==> src/rtl/ram_arbiter.sv <==
// Two-port arbiter sharing one single-port RAM between a CPU and a host loader.
// Alternates ownership under contention, capping each run at MAX_RUN accesses.
module ram_arbiter #(
    parameter int MAX_RUN = 4
) (
    input  logic       clk,
    input  logic       rst,
    input  logic       cpu_req,
    input  logic       cpu_we,
    input  logic [7:0] cpu_addr,
    input  logic [7:0] cpu_wdata,
    output logic       cpu_gnt,
    output logic       cpu_ack,
    output logic [7:0] cpu_rdata,
    input  logic       host_req,
    input  logic       host_we,
    input  logic [7:0] host_addr,
    input  logic [7:0] host_wdata,
    output logic       host_gnt,
    output logic       host_ack,
    output logic [7:0] host_rdata,
    output logic [7:0] mem_addr,
    output logic [7:0] mem_wdata,
    output logic       mem_we,
    input  logic [7:0] mem_rdata
);

    typedef enum logic [1:0] {IDLE, CPU_OWN, HOST_OWN} state_t;

    localparam logic [2:0] RUN_MAX = 3'(MAX_RUN);

    state_t     state;
    logic [2:0] run_cnt;
    logic       last_host;

    logic       cpu_acc, host_acc, acc, other_req;
    logic [2:0] run_next;

    // Grants come straight off the state register, so async reset drops them at once.
    assign cpu_gnt   = (state == CPU_OWN);
    assign host_gnt  = (state == HOST_OWN);
    assign cpu_acc   = cpu_gnt & cpu_req;
    assign host_acc  = host_gnt & host_req;
    assign acc       = cpu_acc | host_acc;
    assign other_req = cpu_gnt ? host_req : cpu_req;
    assign run_next  = (run_cnt == RUN_MAX) ? RUN_MAX : run_cnt + 3'd1;

    always_comb begin
        mem_we    = 1'b0;
        mem_addr  = 8'd0;
        mem_wdata = 8'd0;
        if (cpu_acc) begin
            mem_we    = cpu_we;
            mem_addr  = cpu_addr;
            mem_wdata = cpu_wdata;
        end else if (host_acc) begin
            mem_we    = host_we;
            mem_addr  = host_addr;
            mem_wdata = host_wdata;
        end
    end

    always_ff @(posedge clk or negedge rst) begin
        if (!rst) begin
            state      <= IDLE;
            run_cnt    <= 3'd0;
            last_host  <= 1'b1;
            cpu_ack    <= 1'b0;
            host_ack   <= 1'b0;
            cpu_rdata  <= 8'd0;
            host_rdata <= 8'd0;
        end else begin
            cpu_ack  <= cpu_acc;
            host_ack <= host_acc;
            if (cpu_acc && !cpu_we)
                cpu_rdata <= mem_rdata;
            if (host_acc && !host_we)
                host_rdata <= mem_rdata;

            case (state)
                IDLE: begin
                    run_cnt <= 3'd0;
                    // On a tie the side that did not own the RAM last goes first.
                    if (cpu_req && (!host_req || last_host))
                        state <= CPU_OWN;
                    else if (host_req)
                        state <= HOST_OWN;
                end
                CPU_OWN, HOST_OWN: begin
                    if (!acc || (run_next == RUN_MAX && other_req)) begin
                        state     <= IDLE;
                        run_cnt   <= 3'd0;
                        last_host <= (state == HOST_OWN);
                    end else begin
                        run_cnt <= run_next;
                    end
                end
                default: state <= IDLE;
            endcase
        end
    end

endmodule

==> config.mk <==
export PLATFORM = ihp-sg13g2
export DESIGN_NAME = ram_arbiter
export DESIGN_NICKNAME = d
export VERILOG_FILES = /design/src/rtl/ram_arbiter.sv
export SDC_FILE = /design/constraint.sdc
export NUM_CORES = 1
export LEC_CHECK = 0
export ABC_AREA = 1
export BUFFER_PORTS_ARGS = -buffer_cell sg13g2_buf_2
export CAP_MARGIN = 5
export CORE_MARGIN = 22
export CORE_UTILIZATION = 35
export CTS_BUF_LIST = sg13g2_buf_4 sg13g2_buf_8 sg13g2_buf_16
export DETAILED_ROUTE_END_ITERATION = 16
export GPL_TIMING_DRIVEN = 1
export PLACE_DENSITY = 0.65
export RECOVER_POWER = 25
export SYNTH_ARGS = -nofsm -noshare
export SYNTH_HDL_FRONTEND = slang
export SYNTH_SLANG_ARGS = --single-unit
export TNS_END_PERCENT = 10
==> constraint.sdc <==
create_clock -name clk -period 2.7 [get_ports clk]
set_clock_uncertainty 0.15 [all_clocks]
set_input_delay 0.135 -clock clk [delete_from_list [all_inputs] [get_ports clk]]
set_output_delay 0.135 -clock clk [all_outputs]
set_load 0.005 [all_outputs]
## Word-level counts from Yosys, hierarchy flattened

Index checks and enable logic that the tools add are counted.
W data, S select, Z words.

- Register bits after elaboration: 24
- Output and inout port bits: 37

- Equality and inequality tests: 6
- Bitwise operators: 3
- Multiplexer cells: 14
- Reduce and logical (&&, ||, !) cells: 15
- $add $sub $neg: 1

Operator list:

| operator | count |
|---|---|
| $mux W8 | 4 |
| $eq A3 B3 Y1 const B | 2 |
| $mux W2 | 3 |
| $mux W3 | 2 |
| $pmux W3 S2 | 1 |
| $logic_and A1 B1 Y1 | 4 |
| $logic_not A1 Y1 | 4 |
| $pmux W2 S2 | 1 |
| $reduce_and A2 Y1 | 2 |
| $add A3 B1 Y3 const B | 1 |
| $mux W1 | 3 |
| $ne A3 B3 Y1 const B | 1 |
| $and A1 B1 Y1 | 2 |
| $eq A2 B1 Y1 const B | 1 |
| $eq A2 B2 Y1 const B | 1 |
| $logic_not A2 Y1 | 1 |
| $logic_or A1 B1 Y1 | 2 |
| $ne A2 B2 Y1 const B | 1 |
| $reduce_bool A2 Y1 | 1 |
| $reduce_or A2 Y1 | 1 |
| $or A1 B1 Y1 | 1 |

## Longest topological paths before layout

- Word-level depth: 7
- Depth in mapped cells: 9
- Mapped depth without buffers: 9

## Worst setup path after synthesis

No wires, ideal clock.

- Path type: reg-to-reg
- From: register state[0]
- To: register cpu_rdata[0]
- Slack: 1657 ps
- Required time: 2423 ps
- Cell stages (with the launch flop): 8
- Arrival time: 766 ps
- Cells stage by stage: dfrbpq_1 nand2_2 inv_2 nand2_2 inv_4 nand2b_2 buf_4 o21ai_1

- Longest elaborated chain between the ends: 3

RTL lines:

| element | line | RTL |
|---|---|---|
| from (decl) | 32 | `state_t state;` |
| from (signal assigned) | 65 | `state <= IDLE;` |
| from (signal assigned) | 85 | `state <= CPU_OWN;` |
| from (signal assigned) | 87 | `state <= HOST_OWN;` |
| $eq A2 B1 Y1 | 40 | `assign cpu_gnt = (state == CPU_OWN);` |
| named net cpu_gnt | 12 | `output logic cpu_gnt,` |
| $and A1 B1 Y1 | 42 | `assign cpu_acc = cpu_gnt & cpu_req;` |
| named net cpu_acc | 36 | `logic cpu_acc, host_acc, acc, other_req;` |
| $logic_and A1 B1 Y1 | 75 | `if (cpu_acc && !cpu_we)` |
| to (signal assigned) | 76 | `cpu_rdata <= mem_rdata;` |
| to (decl) | 14 | `output logic [7:0] cpu_rdata,` |

The timed path passes the listed nets, and every way through them passes these cells.
A chain may end at the register's enable or synchronous reset.

## Worst setup path in the final report

- From: register state[0]
- To: output mem_addr[1]

- Longest elaborated chain between the ends: 4
- Elaborated cells on any way between the ends: 6
- Those cells by class: eq/ne: 2; mux: 2; bitwise: 2

RTL lines:

| element | line | RTL |
|---|---|---|
| $eq A2 B2 Y1 | 41 | `assign host_gnt = (state == HOST_OWN);` |
| $and A1 B1 Y1 | 43 | `assign host_acc = host_gnt & host_req;` |
| $mux W8 | 56 | `end else if (host_acc) begin` |
| $mux W8 * | 52 | `if (cpu_acc) begin` |
| to (decl) | 22 | `output logic [7:0] mem_addr,` |

Every way passes the cells marked *; elsewhere a longest branch is shown, timed or not.

==> out/metrics.yaml <==
worst_setup_path:
  critPathCaptureType: "output pin"
  setup.worst_path.start: "state[0]$_DFFE_PN0P_"
  crit_required_ns: 2.41
  start_kind: "register"
  path_class: "reg2out"
  r2r_start: "state[0]$_DFFE_PN0P_"
  critical_path.max_fanout: 8
  cp_data_arrival_time_ns: 1.12
logic_synthesis:
  synth-seq-area-share_pct: 50.7
  yosysWarnings: 1
  synth_nets: 215
  synth_seq_cells: 24
  synthesis.area_um2: 2320
  synth_cells: 169
  avgSynthCellArea_um2: 13.7
  synth_cell_types: 18
cts:
  cts_buffers: 5
  htreeDepth: 2
  tritoncts: "built"
  post-cts-setup-buffer-count: 0
  post_cts_resized: 0
  clock-sinks: 24
  hold_buffers: 8
  root_buffer: "buf_4"
  cts.clk_slew.worst_paths_ns: 0.04
  cts.path.max_buffers: 2
  clk_latency_ns: 0.19
power_and_ir_drop:
  p_per_area_nw_per_um2: 392
  seq_power_share_pct: 57.2
  p_leak_nw: 215
  clkPwrFrac_pct: 10.9
  combPwrFrac_pct: 31.9
  design_power_total_mw: 1.29
  p_sw_share_pct: 26.4
  internal_power_mw: 0.950
  p_switching_mw: 0.341
  vdd.ir_drop.worst_v: 0.00289
route:
  metal3WireLength_um: 3260
  wl_metal2_um: 2860
  drt-total-wl_um: 6140
  ant_nets: 0
  dr.first_iter.drc_count: 26
  drc: 0
  routed-wl-metal4_um: 18
  via_count: 1349
  drt-pass1-iter-count: 4
  highest-signal-layer: "Metal4"
  vias_per_cell: 4.98
  routedWlPerCell_um: 22.7
timing:
  holdWs_ns: 0.00884
  hold_viol_final: 0
  finalSetupTns_ns: 0
  rsz0062_at_grt: "no"
  setup_viol: 0
  finalCriticalPeriod_ns: 1.41
  max_freq_mhz: 711
  max_slew.worst_pin.slew_ns: 0.227
  fin_crit_sh_pct: 52.1
  maxSlewHeadroom_pct: 90.9
  drv_fanout: 0
  maxSlewViolCount: 0
die:
  start_util_pct: 36.0
  ios: 83
  dieHeight_um: 125
  die-area_um2: 15700
  coreArea_um2: 6440
  die_w_um: 125
  rows: 21
  taps: 0
placed_design:
  place.gp.congestion: 0.625
  dpl.hpwl_um: 5130
  portBuffers: 82
  place_inst: 258
job:
  cap_violations: 0
grt:
  antenna_found_initial: 0
  grt_usage_pct: 5.32
  grt_max_degree: 9
  grt_pass1_vias: 1377
  grt_overflow_total: 0
  grt_pass1_wl_um: 9030
worst_hold_path:
  min_from: "host_req"
  hold_class: "in2reg"
status:
  outcome: "finished, final reports clean"
finish:
  num-fill-cells: 393
  layout.nets: 319
  layout-drive-gt1-share_pct: 34.7
  antenna_cells: 0
  syn2layout_area_growth_pct: 42.1
  final_cells: 271
## flip-flops by register name (all words and copies together) (netlist names)
register    count
state           2
cpu_rdata       8
host_rdata      8
host_ack        1
cpu_ack         1
last_host       1
run_cnt         3
## critical path: stages, from the launching register on
cell	delay, ns
dfrbpq_1	0.26
nand2_2	0.10
inv_2	0.05
nand2_2	0.11
buf_1	0.18
o21ai_1	0.12
buf_2	0.11
## through the flow
step | worst slack (ns) | utilization (%) | cell area [um^2]
after CTS | 1.28 | 51.3 | 3300
after detailed placement | 1.51 | 48.2 | 3100
after global placement | 1.51 | 48.2 | 3100
after global routing | 1.16 | 51.2 | 3300
final | 1.29 | 51.2 | 3300
after floorplan | 1.66 | - | 2320
## cells in the final DEF (no fill, tap or decap), drive strengths merged
cell type	n
nand2b	4
nand3b	1
nand2	57
inv	33
nor2	3
dfrbpq	24
nand3	3
a21oi	2
dlygate4sd3	8
o21ai	36
xnor2	1
buf	98
nor3	1
## final cells by class
type / count / area (um^2) / share of cell area [%]
clock buffer: 5 / 72.6 / 2.20
timing repair buffer: 101 / 947 / 28.7
inverter: 33 / 194 / 5.89
sequential: 24 / 1180 / 35.7
multi-input combinational: 108 / 907 / 27.5
## path summary, 6_finish.rpt
| path | end | slack (ns) | depth (start not counted) |
|---|---|---|---|
| min reg2reg | cpu_rdata[3]$_DFFE_PN0P_ | 0.14 | 2 |
| min | host_ack$_DFF_PN0_ | 0.009 | 3 |
| max in group asynchronous | run_cnt[1]$_DFFE_PN0P_ | 1.87 | 3 |
| min in group asynchronous | host_rdata[7]$_DFFE_PN0P_ | 0.07 | 1 |
| max | mem_addr[1] | 1.29 | 6 |
| max reg2reg | cpu_rdata[5]$_DFFE_PN0P_ | 1.53 | 7 |
## power groups by stage
stage	clock, mW	sequential [mW]	combinational, mW
3_5_place_dp	0	0.746	0.413
2_1_floorplan	0	0.740	0.192
3_3_place_gp	0	0.742	0.413
6_report	0.141	0.739	0.411
5_1_grt	0.155	0.749	0.465
4_1_cts	0.146	0.740	0.423
## cells in the mapped netlist, drive strengths merged
| cell | n | area (um^2) |
|---|---|---|
| nand2 | 57 | 432 |
| o21ai | 36 | 327 |
| inv | 33 | 194 |
| dfrbpq | 24 | 1180 |
| buf | 4 | 43.5 |
| nand2b | 4 | 41.7 |
| nand3 | 3 | 27.2 |
| nor2 | 3 | 25.4 |
| a21oi | 2 | 18.1 |
| nand3b | 1 | 12.7 |
| nor3 | 1 | 9.07 |
| xnor2 | 1 | 14.5 |
## metal layers
layer | GRT usage [%] | vias up
Metal1 | - | 745
Metal2 | 11.4 | 597
Metal3 | 9.95 | 7
Metal4 | 0 | 0
Metal5 | 0 | -
## cells by family after synthesis
| logic type | after synthesis | synth area share, % |
|---|---|---|
| flops | 24 | 50.7 |
| xor+xnor | 1 | 0.625 |
| simple gates | 69 | 23.6 |
| buf+inv | 37 | 10.2 |
| compound gates | 38 | 14.9 |
Note: power is estimated with default switching activity, not from simulation.
